**src/rtl/sitcp_cmd_pkg.sv**
```systemverilog
// Shared constants and types for the SiTCP RX command decoder.
package sitcp_cmd_pkg;

  localparam logic [7:0] SYNC_BYTE = 8'hA5;
  localparam logic [7:0] OP_WR     = 8'h01;
  localparam logic [7:0] OP_RD     = 8'h02;

  // Sync, opcode, address, four data bytes, checksum.
  localparam int unsigned FRAME_LEN = 8;

  typedef enum logic [1:0] {
    ST_OK   = 2'b00,
    ST_CSUM = 2'b01,
    ST_OPC  = 2'b10,
    ST_TMO  = 2'b11
  } rsp_status_t;

  typedef enum logic [2:0] {
    IDLE,
    OPC,
    ADR,
    DAT,
    CSUM,
    EXEC,
    WAIT,
    RESP
  } cmd_state_t;

  // States in which the parser is allowed to consume FIFO bytes.
  function automatic logic is_parse_state(input cmd_state_t s);
    return (s == IDLE) || (s == OPC) || (s == ADR) || (s == DAT) || (s == CSUM);
  endfunction

endpackage

```
**src/rtl/sitcp_rx_byte_fifo.sv**
```systemverilog
// First-word-fall-through byte FIFO with occupancy count and synchronous flush.
module sitcp_rx_byte_fifo #(
  parameter int unsigned AW = 4
) (
  input  logic          clk,
  input  logic          rst_n,
  input  logic          flush,
  input  logic          wr_en,
  input  logic [7:0]    wr_data,
  input  logic          rd_en,
  output logic [7:0]    rd_data,
  output logic          empty,
  output logic          full,
  output logic [AW:0]   count
);

  localparam int unsigned DEPTH = 1 << AW;

  logic [7:0]    mem [DEPTH];
  logic [AW-1:0] wr_ptr;
  logic [AW-1:0] rd_ptr;
  logic          push;
  logic          pop;

  assign empty   = (count == '0);
  assign full    = count[AW];
  assign pop     = rd_en && !empty;
  // A pop in the same cycle frees a slot, so a write at full is still taken.
  assign push    = wr_en && (!full || pop);
  assign rd_data = mem[rd_ptr];

  // Pointer and occupancy bookkeeping; pointers wrap naturally at DEPTH.
  always_ff @(posedge clk or negedge rst_n) begin
    if (!rst_n) begin
      wr_ptr <= '0;
      rd_ptr <= '0;
      count  <= '0;
    end else if (flush) begin
      wr_ptr <= '0;
      rd_ptr <= '0;
      count  <= '0;
    end else begin
      if (push) wr_ptr <= wr_ptr + AW'(1);
      if (pop)  rd_ptr <= rd_ptr + AW'(1);
      if (push && !pop)      count <= count + (AW+1)'(1);
      else if (pop && !push) count <= count - (AW+1)'(1);
    end
  end

  // Byte storage; contents need no reset since occupancy gates every read.
  always_ff @(posedge clk) begin
    if (push && !flush) mem[wr_ptr] <= wr_data;
  end

endmodule

```
**src/rtl/sitcp_rx_cmd_decoder.sv**
```systemverilog
// Decodes 8-byte SiTCP RX command frames into register-bus accesses and
// returns one response word per frame.
module sitcp_rx_cmd_decoder
  import sitcp_cmd_pkg::*;
#(
  parameter int unsigned FIFO_AW     = 4,
  parameter logic [15:0] ACK_TIMEOUT = 16'd1000
) (
  input  logic        CLK_200M,
  input  logic        SYS_RSTn,
  input  logic        TCP_OPEN_ACK,
  input  logic        TCP_RX_WR,
  input  logic [7:0]  TCP_RX_DATA,
  output logic [15:0] TCP_RX_WC,
  output logic        REG_WE,
  output logic        REG_RE,
  output logic [7:0]  REG_ADDR,
  output logic [31:0] REG_WD,
  input  logic [31:0] REG_RD,
  input  logic        REG_ACK,
  output logic        RSP_VALID,
  input  logic        RSP_READY,
  output logic [31:0] RSP_DATA,
  output logic [1:0]  RSP_STATUS,
  output logic        OVF,
  output logic [15:0] ERR_CNT
);

  localparam logic [1:0] DAT_LAST = 2'(FRAME_LEN - 5);

  logic               flush;
  logic               fifo_empty;
  logic               fifo_full;
  logic [7:0]         fifo_rd_data;
  logic [FIFO_AW:0]   fifo_count;
  logic               pop;
  logic               drop;
  logic               op_valid;
  logic               csum_bad;
  logic               tmo_hit;
  logic               frame_err;

  cmd_state_t         state;
  logic [7:0]         op;
  logic [7:0]         addr;
  logic [31:0]        wdata;
  logic [7:0]         csum;
  logic [1:0]         dat_cnt;
  logic [15:0]        tmo_cnt;
  logic               reg_we;
  logic               reg_re;
  logic               rsp_valid;
  logic [31:0]        rsp_data;
  rsp_status_t        rsp_status;
  logic               ovf;
  logic [15:0]        err_cnt;
  logic [1:0]         err_inc;
  logic [16:0]        err_sum;

  assign flush = !TCP_OPEN_ACK;

  sitcp_rx_byte_fifo #(
    .AW (FIFO_AW)
  ) u_fifo (
    .clk     (CLK_200M),
    .rst_n   (SYS_RSTn),
    .flush   (flush),
    .wr_en   (TCP_RX_WR),
    .wr_data (TCP_RX_DATA),
    .rd_en   (pop),
    .rd_data (fifo_rd_data),
    .empty   (fifo_empty),
    .full    (fifo_full),
    .count   (fifo_count)
  );

  assign TCP_RX_WC  = {{(15 - FIFO_AW){1'b1}}, fifo_count};
  assign REG_WE     = reg_we;
  assign REG_RE     = reg_re;
  assign REG_ADDR   = addr;
  assign REG_WD     = wdata;
  assign RSP_VALID  = rsp_valid;
  assign RSP_DATA   = rsp_data;
  assign RSP_STATUS = rsp_status;
  assign OVF        = ovf;
  assign ERR_CNT    = err_cnt;

  // Pop control, drop detection and error-event decode shared by the FSM and counters.
  always_comb begin
    pop       = TCP_OPEN_ACK && !fifo_empty && is_parse_state(state);
    drop      = TCP_OPEN_ACK && TCP_RX_WR && fifo_full && !pop;
    op_valid  = (op == OP_WR) || (op == OP_RD);
    csum_bad  = (fifo_rd_data != csum);
    tmo_hit   = (tmo_cnt >= ACK_TIMEOUT - 16'd1);
    frame_err = 1'b0;
    if (TCP_OPEN_ACK) begin
      if (state == CSUM && pop)
        frame_err = csum_bad || !op_valid;
      else if (state == WAIT && !REG_ACK && tmo_hit)
        frame_err = 1'b1;
    end
    err_inc = {1'b0, drop} + {1'b0, frame_err};
    err_sum = {1'b0, err_cnt} + {15'd0, err_inc};
  end

  // Frame parser, register-bus sequencing and response holding.
  always_ff @(posedge CLK_200M or negedge SYS_RSTn) begin
    if (!SYS_RSTn) begin
      state      <= IDLE;
      op         <= '0;
      addr       <= '0;
      wdata      <= '0;
      csum       <= '0;
      dat_cnt    <= '0;
      tmo_cnt    <= '0;
      reg_we     <= 1'b0;
      reg_re     <= 1'b0;
      rsp_valid  <= 1'b0;
      rsp_data   <= '0;
      rsp_status <= ST_OK;
    end else if (!TCP_OPEN_ACK) begin
      state     <= IDLE;
      reg_we    <= 1'b0;
      reg_re    <= 1'b0;
      rsp_valid <= 1'b0;
    end else begin
      reg_we <= 1'b0;
      reg_re <= 1'b0;
      case (state)
        IDLE: begin
          if (pop && fifo_rd_data == SYNC_BYTE) state <= OPC;
        end
        OPC: begin
          if (pop) begin
            op    <= fifo_rd_data;
            csum  <= fifo_rd_data;
            state <= ADR;
          end
        end
        ADR: begin
          if (pop) begin
            addr    <= fifo_rd_data;
            csum    <= csum ^ fifo_rd_data;
            dat_cnt <= '0;
            state   <= DAT;
          end
        end
        DAT: begin
          if (pop) begin
            wdata   <= {wdata[23:0], fifo_rd_data};
            csum    <= csum ^ fifo_rd_data;
            dat_cnt <= dat_cnt + 2'd1;
            if (dat_cnt == DAT_LAST) state <= CSUM;
          end
        end
        CSUM: begin
          if (pop) begin
            if (csum_bad) begin
              rsp_status <= ST_CSUM;
              rsp_data   <= '0;
              rsp_valid  <= 1'b1;
              state      <= RESP;
            end else if (!op_valid) begin
              rsp_status <= ST_OPC;
              rsp_data   <= '0;
              rsp_valid  <= 1'b1;
              state      <= RESP;
            end else begin
              reg_we  <= (op == OP_WR);
              reg_re  <= (op == OP_RD);
              tmo_cnt <= '0;
              state   <= EXEC;
            end
          end
        end
        EXEC: begin
          // The strobe cycle counts as cycle 0 of the acknowledge wait.
          tmo_cnt <= tmo_cnt + 16'd1;
          state   <= WAIT;
        end
        WAIT: begin
          if (REG_ACK) begin
            rsp_data   <= (op == OP_RD) ? REG_RD : wdata;
            rsp_status <= ST_OK;
            rsp_valid  <= 1'b1;
            state      <= RESP;
          end else if (tmo_hit) begin
            rsp_data   <= '0;
            rsp_status <= ST_TMO;
            rsp_valid  <= 1'b1;
            state      <= RESP;
          end else begin
            tmo_cnt <= tmo_cnt + 16'd1;
          end
        end
        RESP: begin
          if (RSP_READY) begin
            rsp_valid <= 1'b0;
            state     <= IDLE;
          end
        end
        default: state <= IDLE;
      endcase
    end
  end

  // Sticky overflow flag and saturating error counter; survive connection close.
  always_ff @(posedge CLK_200M or negedge SYS_RSTn) begin
    if (!SYS_RSTn) begin
      ovf     <= 1'b0;
      err_cnt <= '0;
    end else begin
      if (drop) ovf <= 1'b1;
      err_cnt <= err_sum[16] ? '1 : err_sum[15:0];
    end
  end

endmodule
```
**config.mk**
```make
export PLATFORM = asap7
export DESIGN_NAME = sitcp_rx_cmd_decoder
export DESIGN_NICKNAME = d
export VERILOG_FILES = /design/src/rtl/sitcp_cmd_pkg.sv /design/src/rtl/sitcp_rx_byte_fifo.sv /design/src/rtl/sitcp_rx_cmd_decoder.sv
export SDC_FILE = /design/constraint.sdc
export NUM_CORES = 1
export LEC_CHECK = 0
export BUFFER_PORTS_ARGS = -buffer_cell BUFx2_ASAP7_75t_R
export CORE_UTILIZATION = 39
export CORNER = WC
export CTS_BUF_LIST = BUFx4_ASAP7_75t_R BUFx8_ASAP7_75t_R
export CTS_CLUSTER_SIZE = 20
export DETAILED_ROUTE_END_ITERATION = 6
export MAX_ROUTING_LAYER = M5
export PLACE_DENSITY_LB_ADDON = 0.15
export SYNTH_ARGS = -nofsm -noshare
export SYNTH_HDL_FRONTEND = slang
export SYNTH_SLANG_ARGS = --single-unit
```
**constraint.sdc**
```tcl
# times in ps, capacitances in fF
create_clock -name CLK_200M -period 980 [get_ports CLK_200M]
set_input_delay 49 -clock CLK_200M [delete_from_list [all_inputs] [get_ports CLK_200M]]
set_output_delay 49 -clock CLK_200M [all_outputs]
set_load 3 [all_outputs]
```
==> results of run 1 <==
[registers in the layout, summed over array words and instances, names as in the netlist]
| signal | count |
|---|---|
| ERR_CNT | 16 |
| OVF | 1 |
| REG_ADDR | 8 |
| REG_RE | 1 |
| REG_WD | 32 |
| REG_WE | 1 |
| RSP_DATA | 32 |
| RSP_STATUS | 2 |
| RSP_VALID | 1 |
| csum | 8 |
| dat_cnt | 2 |
| op | 8 |
| state | 3 |
| tmo_cnt | 16 |
| u_fifo.count | 5 |
| u_fifo.mem | 128 |
| u_fifo.rd_ptr | 4 |
| u_fifo.wr_ptr | 4 |
[cells in the final DEF, fill, tap and decap left out, types with 3 or more instances in the layout]
cell type,instances
NOR3x1,5
DFFASRHQNx1,144
OA31x2,3
FAx1,3
BUFx3,6
AND5x1,4
OR2x2,50
XNOR2x2,14
DFFHQNx1,128
AO21x1,221
OR3x1,35
AND3x1,83
TIEHIx1,155
OAI21x1,18
AOI21x1,8
AO32x1,7
AOI211x1,4
BUFx12f,3
OA21x2,93
AO22x2,6
BUFx4,16
BUFx6f,10
NAND2x1,131
OR5x1,8
OR4x1,14
BUFx8,46
INVx1,173
INVx2,3
AO33x2,4
NAND3x1,4
AO22x1,11
AO221x1,7
BUFx2,179
AND4x1,7
AND2x2,74
NOR2x1,124
OA211x2,67
[layout make-up]
type | instances | area [um^2]
tie cells | 155 | 6.780
fillers | 2742 | 291.6
well taps | 170 | 4.957
inverters | 174 | 7.669
repair buffers | 202 | 16.43
multi-input cells | 1016 | 98.81
flip-flops and latches | 272 | 91.91
clock buffers | 61 | 9.506
clock inverters | 4 | 0.2479
[what timing repair did]
action / CTS / global route
setup buffers: 0 / 7
setup endpoints to repair: 0 / 14
endpoints found under the hold margin: 88 / 0
hold buffers: 9 / 0
[power groups by stage]
stage          logic [mW]  clock network [mW]  registers, mW
3_5_place_dp        0.444                   0          0.391
6_report            0.464               0.238          0.385
4_1_cts             0.446               0.241          0.385
3_3_place_gp        0.442                   0          0.391
2_1_floorplan       0.368                   0          0.378
5_1_grt             0.487               0.251          0.389
[critical path, cell delays in order, from the launching register on]
cell and delay, ps:
DFFASRHQNx1 113, BUFx6f 48, BUFx12f 30, AND2x2 29, AO21x1 31, AO22x1 47, AO32x1 50, OR5x1 79
OR4x1 64, OR4x1 69, AO33x2 69, FAx1 41, OR3x1 39, OR3x1 29, OR3x1 28, OR2x2 40
OR3x1 47, OR4x1 34, OA21x2 31
[logic make-up after synthesis]
| kind of cell | synth area share [%] |
|---|---|
| xor+xnor | 1.237 |
| compound gates | 22.48 |
| flops | 44.30 |
| other cells | 0.02108 |
| simple gates | 23.52 |
| fa+ha+maj | 0.2952 |
| buf+inv | 8.145 |
[through the flow]
stage,power (mW),std cells,instance area [um^2]
final,1.086,2054,236.3
after global routing,1.127,2054,236.3
after CTS,1.072,2042,234.1
after detailed placement,0.8351,1968,223.6
after global placement,0.8335,1968,223.6
after floorplan,0.7466,1733,214.3
[metal layers]
layer / GRT usage (%) / routed length (um) / vias up
M2: 22.44 / 2043 / 8279
M3: 17.67 / 2278 / 701
M1: - / - / 5668
M6: - / 0 / 0
M5: 2.577 / 182 / 0
M7: - / 0 / -
M4: 1.843 / 328 / 170
[final timing paths]
kind,startpoint,end,slack (ps),cells after the start
worst max-delay path,u_fifo.rd_ptr[0]$_DFFE_PN0P_,ERR_CNT[14]$_DFF_PN0_,20,18
worst min-delay path,TCP_RX_DATA[7],u_fifo.mem[8][7]$_DFFE_PP_,6,2
worst max register to register,u_fifo.rd_ptr[0]$_DFFE_PN0P_,ERR_CNT[14]$_DFF_PN0_,20,18
worst min register to register,REG_ADDR[7]$_DFFE_PN0P_,REG_ADDR[7]$_DFFE_PN0P_,87,1
max in group asynchronous,SYS_RSTn,REG_ADDR[6]$_DFFE_PN0P_,858,4
min in group asynchronous,SYS_RSTn,RSP_DATA[18]$_DFFE_PN0P_,10,4
==> run summary, run 1 <==
Starting density of the core -> 39.30%
Die height -> 25.06 um
Clock Skews -> 9.886 ps
Area delta synth->final -> 13.91%
Die width -> 25.06 um
CTS Buf Count -> 37
Critical path class -> register to register
Setup ws final -> 19.79 ps
Clock power frac -> 21.9%
Sw Pwr -> 0.3752 mW
Vias in the first global route -> 13260
GP Congestion -> 0.6326
Post-DRT Antenna Nets -> 0
# setup viols final -> 0
Period Utilization, post-route -> 97.98%
Final setup TNS -> 0 ps
Top post-synthesis cells by area -> DFFASRHQNx1, DFFHQNx1, AO21x1, NAND2x1, NOR2x1
Critical path endpoint category -> register
I/O pins -> 156
WP data arrival -> 1045 ps
PD cells -> 4597 mW/mm^2
# clock sinks -> 272
Area share of the largest cell type after synthesis -> 26.31%
Die ar. -> 628.2 um^2
Max_cap viols -> 0
Seq/Total Area, Yosys -> 44.30%
CTS tree -> done
Worst-Margin Slew -> 266.8 ps
Synth area leader -> DFFASRHQNx1
LEAKAGE -> 2675 nW
Slew Limit Fails -> 0
Clk root buf -> BUFx8
Worst Path Max Fanout -> 5
Top-count cell post-synth -> AO21x1
Initial drt markers -> 378
Nets -> 1907
Pin count of the biggest net entering global routing -> 64
Rel. slew slack -> 16.62%
Tot GR Track Use -> 11.84%
Clock slew seen by the registers of the worst setup and hold paths -> 22 ps
Post-Syn Instances -> 1579
Core Rows -> 85
Peak Freq -> 1041 MHz
Combinational power share -> 42.7%
CTS H-Tree Depth -> 2
Crit path required time -> 1064 ps
Final Critical Period -> 960.2 ps
Hold WS -> 6.041 ps
Via Count -> 14820
Dpl hpwl -> 3382 um
Hold Vio Cnt, Final -> 0
Status -> complete, no violations
Overflow after GRT -> 0
Peak supply drop -> 0.001159 V
First-pass GRT wire length -> 7232 um
Port Buffers -> 144
Min-delay worst type -> input pin to register
Share of post-route cells with drive strength above 1 -> 31.21%
Internal -> 0.7085 mW
Synth Flop Type -> DFFASRHQNx1
DP Worst Slack -> 12.88 ps
Drc violations -> 0
Setup crit start kind -> register
Library cells used by synthesis -> 41
Wirelength per Cell -> 2.353 um
CTS Buffer Depth -> 3
DR pass1 iterations -> 4
Vias per cell -> 7.214
Post-Route WL -> 4833 um
Synthesized cell area -> 207.5 um^2
Syn_area_per_cell -> 0.1314 um^2
Core Util, Final -> 44.76%
Synth Warn # -> 1
Core Area -> 527.9 um^2
Commonest cells in the netlist -> AO21x1, INVx1, DFFASRHQNx1
Seq cells post-synth -> 272
# diodes -> 0
Net Sw Frac -> 34.53%
Register share of total power -> 35.4%
Worst-skew pair later-pin latency -> 119 ps
Async set-reset flop share out of synthesis -> 52.94%
(Power assumes the default switching activity.)
==> inputs of run 2 (changes only) <==
--- a/config.mk
+++ b/config.mk
@@ -5,6 +5,7 @@
 export SDC_FILE = /design/constraint.sdc
 export NUM_CORES = 1
 export LEC_CHECK = 0
+export ABC_AREA = 1
 export BUFFER_PORTS_ARGS = -buffer_cell BUFx2_ASAP7_75t_R
 export CORE_UTILIZATION = 39
 export CORNER = WC
==> constraint.sdc (replaced) <==
# times in ps, capacitances in fF
create_clock -name CLK_200M -period 980 [get_ports CLK_200M]
set_input_delay 49 -clock CLK_200M [delete_from_list [all_inputs] [get_ports CLK_200M]]
set_output_delay 49 -clock CLK_200M [all_outputs]
set_load 10 [all_outputs]
==> run 2 against run 1 <==
Hold slack better by 3.2 ps. Cell count grew 20%. Synthesized cell count grew 22%. Largest cell class unchanged. Via count up 14%. First-iteration DRC count is 32% lower. Clock-buffer cell count decreased by 1. Sequential cell count unchanged. Design area increased by 16%. Routed wire length rose by 18%. Sequential share of layout area down 5.4 points. Non-clock buffer count rose by 54.
==> run summary, run 2 <==
Status -> complete, no violations (unchanged)
Via Count -> 16880 (was 14820)
Critical path endpoint category -> register (unchanged)
Filler cells -> 3279 (was 2742)
Tot GR Track Use -> 12.22% (was 11.84%)
Top post-synthesis cells by area -> DFFASRHQNx1, OAI21x1, DFFHQNx1, NOR2x1, INVx1 (was DFFASRHQNx1, DFFHQNx1, AO21x1, NAND2x1, NOR2x1)
Share of post-route cells with drive strength above 1 -> 20.05% (was 31.21%)
Highest routed layer -> M5 (unchanged)
Core Util, Final -> 44.42% (was 44.76%)
WP data arrival -> 1049 ps (was 1045 ps)
Max reg flops -> 128 (unchanged)
Core Area -> 618.4 um^2 (was 527.9 um^2)
Nets -> 2307 (was 1907)
Vias per cell -> 6.839 (was 7.214)
GP Congestion -> 0.6450 (was 0.6326)
M3 wire length -> 2886 um (was 2278 um)
Critical path class -> register to register (unchanged)
Library cells used by synthesis -> 41 (unchanged)
Dpl hpwl -> 4148 um (was 3382 um)
PD cells -> 4592 mW/mm^2 (was 4597 mW/mm^2)
PnR Total Power -> 1.261 mW (was 1.086 mW)
Slew Limit Fails -> 0 (unchanged)
LEAKAGE -> 3112 nW (was 2675 nW)
Die ar. -> 726.4 um^2 (was 628.2 um^2)
Clock slew seen by the registers of the worst setup and hold paths -> 22 ps (about the same)
# diodes -> 0 (unchanged)
Max_cap viols -> 0 (unchanged)
Synth Flop Type -> DFFASRHQNx1 (unchanged)
Synthesized cell area -> 242.8 um^2 (was 207.5 um^2)
Area delta synth->final -> 13.13% (was 13.91%)
Synth Warn # -> 1 (unchanged)
Largest Register -> u_fifo.mem (unchanged)
Period Utilization, post-route -> 98.37% (was 97.98%)
DP Cell Count -> 2383 (was 1968)
Worst Path Max Fanout -> 13 (was 5)
First-pass GRT wire length -> 8676 um (was 7232 um)
Async set-reset flop share out of synthesis -> 52.94% (unchanged)
Vias in the first global route -> 15570 (was 13260)
Area share of the largest cell type after synthesis -> 22.48% (was 26.31%)
Rel. slew slack -> 11.45% (was 16.62%)
Peak supply drop -> 0.001825 V (was 0.001159 V)
Hold Vio Cnt, Final -> 0 (unchanged)
DR pass1 iterations -> 4 (unchanged)
Peak Freq -> 1037 MHz (was 1041 MHz)
M4 routed WL -> 348 um (was 328 um)
Clk root buf -> BUFx8 (unchanged)
CTS H-Tree Depth -> 2 (unchanged)
Post-DRT Antenna Nets -> 0 (unchanged)
Drc violations -> 0 (unchanged)
CTS Buf Count -> 37 (unchanged)
Port Buffers -> 144 (unchanged)
# clock sinks -> 272 (unchanged)
Most common cell after layout, fill and taps aside -> OAI21x1 (was AO21x1)
Pin count of the biggest net entering global routing -> 77 (was 64)
# setup viols final -> 0 (unchanged)
Seq/Total Area, Yosys -> 37.86% (was 44.30%)
Clock Skews -> 9.283 ps (was 9.886 ps)
CTS tree -> done (unchanged)
Synth area leader -> DFFASRHQNx1 (unchanged)
Core Rows -> 92 (was 85)
Initial drt markers -> 258 (was 378)
CTS Buffer Depth -> 3 (unchanged)
Worst-skew pair later-pin latency -> 119 ps (about the same)
Final cell count without fillers -> 2468 (was 2054)
Post-Route WL -> 5682 um (was 4833 um)
Seq cells post-synth -> 272 (unchanged)
RSZ-0062 raised after global routing -> yes
Final Critical Period -> 964.0 ps (was 960.2 ps)
Overflow after GRT -> 0 (unchanged)
Commonest cells in the netlist -> OAI21x1, INVx1, NOR2x1 (was AO21x1, INVx1, DFFASRHQNx1)
Die width -> 26.95 um (was 25.06 um)
Post-Syn Instances -> 1934 (was 1579)
Worst-Margin Slew -> 283.3 ps (was 266.8 ps)
Setup crit start kind -> register (unchanged)
Top-count cell post-synth -> OAI21x1 (was AO21x1)
Min-delay worst type -> input pin to register (unchanged)
M2 Routed Length -> 2338 um (was 2043 um)
Wirelength per Cell -> 2.302 um (was 2.353 um)
Starting density of the core -> 39.26% (was 39.30%)
Die height -> 26.95 um (was 25.06 um)
Most frequent cells in the layout -> OAI21x1, INVx1, NOR2x1 (was AO21x1, BUFx2, INVx1)
Syn_area_per_cell -> 0.1255 um^2 (was 0.1314 um^2)
Crit path required time -> 1065 ps (was 1064 ps)
I/O pins -> 156 (unchanged)
-- run 2: logic make-up after synthesis --
| group | after synthesis | synth area share (%) |
|---|---|---|
| adders and majority gates | 3 | 0.2522 |
| and+or+nand+nor | 572 | 21.97 |
| buffers and inverters | 469 | 10.96 |
| AOI/OAI and AO/OA | 605 | 28.15 |
| DFF | 272 | 37.86 |
| xor gates and xnor gates | 12 | 0.7987 |
| other | 1 | 0.01801 |
-- run 2: repair_timing --
action | 4_1_cts | 5_1_grt
pin swaps | 0 | 3
hold endpoints to repair | 82 | 2
endpoints found under the setup margin | 1 | 14
hold buffers | 14 | 2
setup buffers | 0 | 4
-- run 2: worst max-delay path, cell delays in order, from the launching register on --
cell and delay [ps]:
DFFASRHQNx1 93, BUFx6f 47, BUFx5 57, NOR2x1 26
OAI21x1 19, AOI21x1 25, OAI21x1 32, BUFx3 48
NAND3x1 21, NAND2x1 21, NAND2x1 20, NOR2x1 30
NAND3x1 36, AO21x2 45, FAx1 35, NOR2x1 25
AND2x2 41, NAND2x2 15, NOR2x1 22, NAND2x1 23
NOR2x1 25, NAND2x1 23, NOR2x1 22, AND2x2 37
INVx2 12, OR4x1 56, BUFx3 43, NAND2x1 20
-- run 2: path summary, 6_finish.rpt --
path	from	end	slack, ps	cells after the start
hold reg to reg	OVF$_DFFE_PN0P_	OVF$_DFFE_PN0P_	81	1
setup / recovery	u_fifo.rd_ptr[0]$_DFFE_PN0P_	ERR_CNT[0]$_DFF_PN0_	16	27
hold / removal	REG_RD[27]	RSP_DATA[27]$_DFFE_PN0P_	9	4
max in group asynchronous	SYS_RSTn	u_fifo.count[1]$_DFFE_PN0P_	878	4
setup reg to reg	u_fifo.rd_ptr[0]$_DFFE_PN0P_	ERR_CNT[0]$_DFF_PN0_	16	27
min in group asynchronous	SYS_RSTn	RSP_DATA[16]$_DFFE_PN0P_	16	4
-- run 2: area by class of cell --
type                       instances  area, um^2  share of cell area (%)
sequential                       272       91.91                   33.46
clock inverter                     5      0.3208                  0.1168
multi-input combinational       1192       124.5                   45.34
clock buffer                      60       9.623                   3.503
tie                              155       6.780                   2.468
tap                              184       5.365                   1.953
inverter                         344       15.50                   5.643
timing repair buffer             256       20.65                   7.516
-- run 2: report_power, final --
part / switching [mW] / total [mW] / internal [mW] / leakage (nW)
clock: 0.0955 / 0.243 / 0.147 / 182
sequential: 0.0493 / 0.393 / 0.343 / 664
combinational: 0.419 / 0.626 / 0.205 / 2260
-- run 2: metal layers --
metal  global-route usage (%)  vias up
M1                          -     6600
M2                      21.95     9552
M3                      19.81      622
M4                      2.172      105
M5                      1.526        0
M6                          -        0
M7                          -        -
-- run 2: per-stage QoR --
step / area (um^2) / setup TNS [ps] / hold slack [ps] / worst slack [ps]
final: 274.7 / 0 / 9.203 / 16.01
after global routing: 274.7 / -216.7 / 0.2253 / -25.18
after CTS: 273.8 / 0 / 0.1052 / 2.805
after detailed placement: 262.7 / 0 / 81.94 / 0.3325
after global placement: 262.7 / 0 / 81.61 / 9.442
after floorplan: 249.9 / -344.0 / 20.75 / -39.63
==> inputs of run 3 (changes only) <==
==> constraint.sdc (replaced) <==
# times in ps, capacitances in fF
create_clock -name CLK_200M -period 1090 [get_ports CLK_200M]
set_input_delay 54.5 -clock CLK_200M [delete_from_list [all_inputs] [get_ports CLK_200M]]
set_output_delay 54.5 -clock CLK_200M [all_outputs]
set_load 10 [all_outputs]
==> run 3 against run 2 <==
Routed wire length is 3.2% higher. Sequential cell count stayed put. Sequential power is 9.7% lower. Clock-buffer cell count is 5 lower. Die area stayed put. Setup slack better by 33 ps.
==> run summary, run 3 (synthesis results as in run 2) <==
Worst Path Max Fanout -> 19 (was 13)
Most common cell after layout, fill and taps aside -> OAI21x1 (unchanged)
Critical path class -> register to register (unchanged)
Peak supply drop -> 0.001611 V (was 0.001825 V)
Wirelength per Cell -> 2.414 um (was 2.302 um)
Critical path endpoint category -> register (unchanged)
CTS Buf Count -> 38 (was 37)
WP data arrival -> 1148 ps (was 1049 ps)
Largest Register -> u_fifo.mem (unchanged)
GP Congestion -> 0.6388 (was 0.6450)
Vias per cell -> 6.999 (was 6.839)
Hold Vio Cnt, Final -> 0 (unchanged)
Overflow after GRT -> 0 (unchanged)
Starting density of the core -> 39.26% (unchanged)
Worst-skew pair later-pin latency -> 119 ps (about the same)
Clk root buf -> BUFx8 (unchanged)
Setup crit start kind -> register (unchanged)
DR pass1 iterations -> 4 (unchanged)
Rel. slew slack -> 13.14% (was 11.45%)
I/O pins -> 156 (unchanged)
Dpl hpwl -> 4237 um (was 4148 um)
Period Utilization, post-route -> 95.54% (was 98.37%)
LEAKAGE -> 3009 nW (was 3112 nW)
Slew Limit Fails -> 0 (unchanged)
Clock slew seen by the registers of the worst setup and hold paths -> 23 ps (was 22 ps)
Slowest CP cell -> DFFASRHQNx1 (unchanged)
Reg2reg path depth -> 27 (unchanged)
CTS Buffer Depth -> 3 (unchanged)
Max reg flops -> 128 (unchanged)
M3 wire length -> 2894 um (was 2886 um)
Area of the multi-input gates -> 124.4 um^2 (was 124.5 um^2)
Drc violations -> 0 (unchanged)
Max_cap viols -> 0 (unchanged)
Post-DRT Antenna Nets -> 0 (unchanged)
Clock Skews -> 8.247 ps (was 9.283 ps)
Fin area -> 270.6 um^2 (was 274.7 um^2)
Core Rows -> 92 (unchanged)
First-pass GRT wire length -> 8841 um (was 8676 um)
Most frequent cells in the layout -> OAI21x1, INVx1, NOR2x1 (unchanged)
CTS tree -> done (unchanged)
Final setup TNS -> 0 ps (unchanged)
Via Count -> 16990 (was 16880)
PnR Total Power -> 1.121 mW (was 1.261 mW)
Die ar. -> 726.4 um^2 (unchanged)
# setup viols final -> 0 (unchanged)
M4 routed WL -> 423 um (was 348 um)
Worst-Margin Slew -> 278.0 ps (was 283.3 ps)
Tot GR Track Use -> 12.47% (was 12.22%)
# diodes -> 0 (unchanged)
Die width -> 26.95 um (unchanged)
Area delta synth->final -> 11.47% (was 13.13%)
Core Area -> 618.4 um^2 (unchanged)
CTS H-Tree Depth -> 2 (unchanged)
Min-delay worst type -> input pin to asynchronous set/reset pin (was input pin to register)
Cell Area, Placed -> 259.0 um^2 (was 262.7 um^2)
M2 Routed Length -> 2431 um (was 2338 um)
Crit path required time -> 1197 ps (was 1065 ps)
Vias in the first global route -> 15310 (was 15570)
Filler cells -> 3232 (was 3279)
Pin count of the biggest net entering global routing -> 88 (was 77)
Initial drt markers -> 281 (was 258)
Status -> complete, no violations (unchanged)
Final Critical Period -> 1041 ps (was 964.0 ps)
Highest routed layer -> M5 (unchanged)
PD cells -> 4141 mW/mm^2 (was 4592 mW/mm^2)
# clock sinks -> 272 (unchanged)
Peak Freq -> 960.2 MHz (was 1037 MHz)
Reg area -> 91.91 um^2 (unchanged)
Slowest stage delay, CP -> 110 ps (was 93 ps)
Nets -> 2269 (was 2307)
RSZ-0062 raised after global routing -> no (was yes)
Die height -> 26.95 um (unchanged)
Post-Route WL -> 5862 um (was 5682 um)
Port Buffers -> 144 (unchanged)
Share of post-route cells with drive strength above 1 -> 18.27% (was 20.05%)
run 3: worst paths after layout:
path,from,end,slack [ps]
max reg2reg,u_fifo.rd_ptr[1]$_DFFE_PN0P_,ERR_CNT[4]$_DFF_PN0_,49
min,SYS_RSTn,RSP_DATA[16]$_DFFE_PN0P_,10
max in group asynchronous,SYS_RSTn,u_fifo.count[3]$_DFFE_PN0P_,969
min in group CLK_200M,RSP_READY,state[2]$_DFFE_PN0P_,12
min reg2reg,OVF$_DFFE_PN0P_,OVF$_DFFE_PN0P_,83
max,u_fifo.rd_ptr[1]$_DFFE_PN0P_,ERR_CNT[4]$_DFF_PN0_,49
run 3: routing by layer:
layer | vias up | global-route usage (%)
M1 | 6523 | -
M2 | 9639 | 23.08
M3 | 726 | 19.72
M4 | 105 | 2.177
M5 | 0 | 1.532
M6 | 0 | -
M7 | - | -
run 3: worst max-delay path, delay by kind of cell, from the launching register on:
family          cells  cell delay (ps)
compound gates      6              181
buf+inv             6              246
fa+ha+maj           1               45
flops               1              110
simple gates       14              428
run 3: cell type report:
| type | count | area share [%] |
|---|---|---|
| clock inverters | 9 | 0.2370 |
| tie cells | 155 | 2.505 |
| clock buffers | 55 | 3.259 |
| multi-input cells | 1193 | 45.97 |
| repair buffers | 216 | 6.400 |
| flip-flops and latches | 272 | 33.96 |
| inverters | 344 | 5.683 |
| well taps | 184 | 1.982 |
run 3: repair_timing:
action                                  4_1_cts  5_1_grt
endpoints found under the setup margin        0       13
setup buffers                                 0        4
hold endpoints to repair                     62        0
hold buffers                                 13        0
run 3: power breakdown:
part	internal (mW)	switching, mW	leakage, nW
logic	0.177	0.376	2170
registers	0.308	0.0457	664
clock network	0.123	0.0880	173
run 3: stage by stage:
| step | utilization [%] | hold WS [ps] | worst slack (ps) | instances |
|---|---|---|---|---|
| detailed placement | 41.89 | 74.83 | 11.13 | 2346 |
| floorplan | - | 26.25 | 57.33 | 2088 |
| global placement | 41.89 | 75.56 | 20.26 | 2346 |
| finish | 43.77 | 10.28 | 48.60 | 2428 |
| global route | 43.77 | 4.172 | 5.165 | 2428 |
| CTS | 43.59 | 4.669 | 6.825 | 2423 |
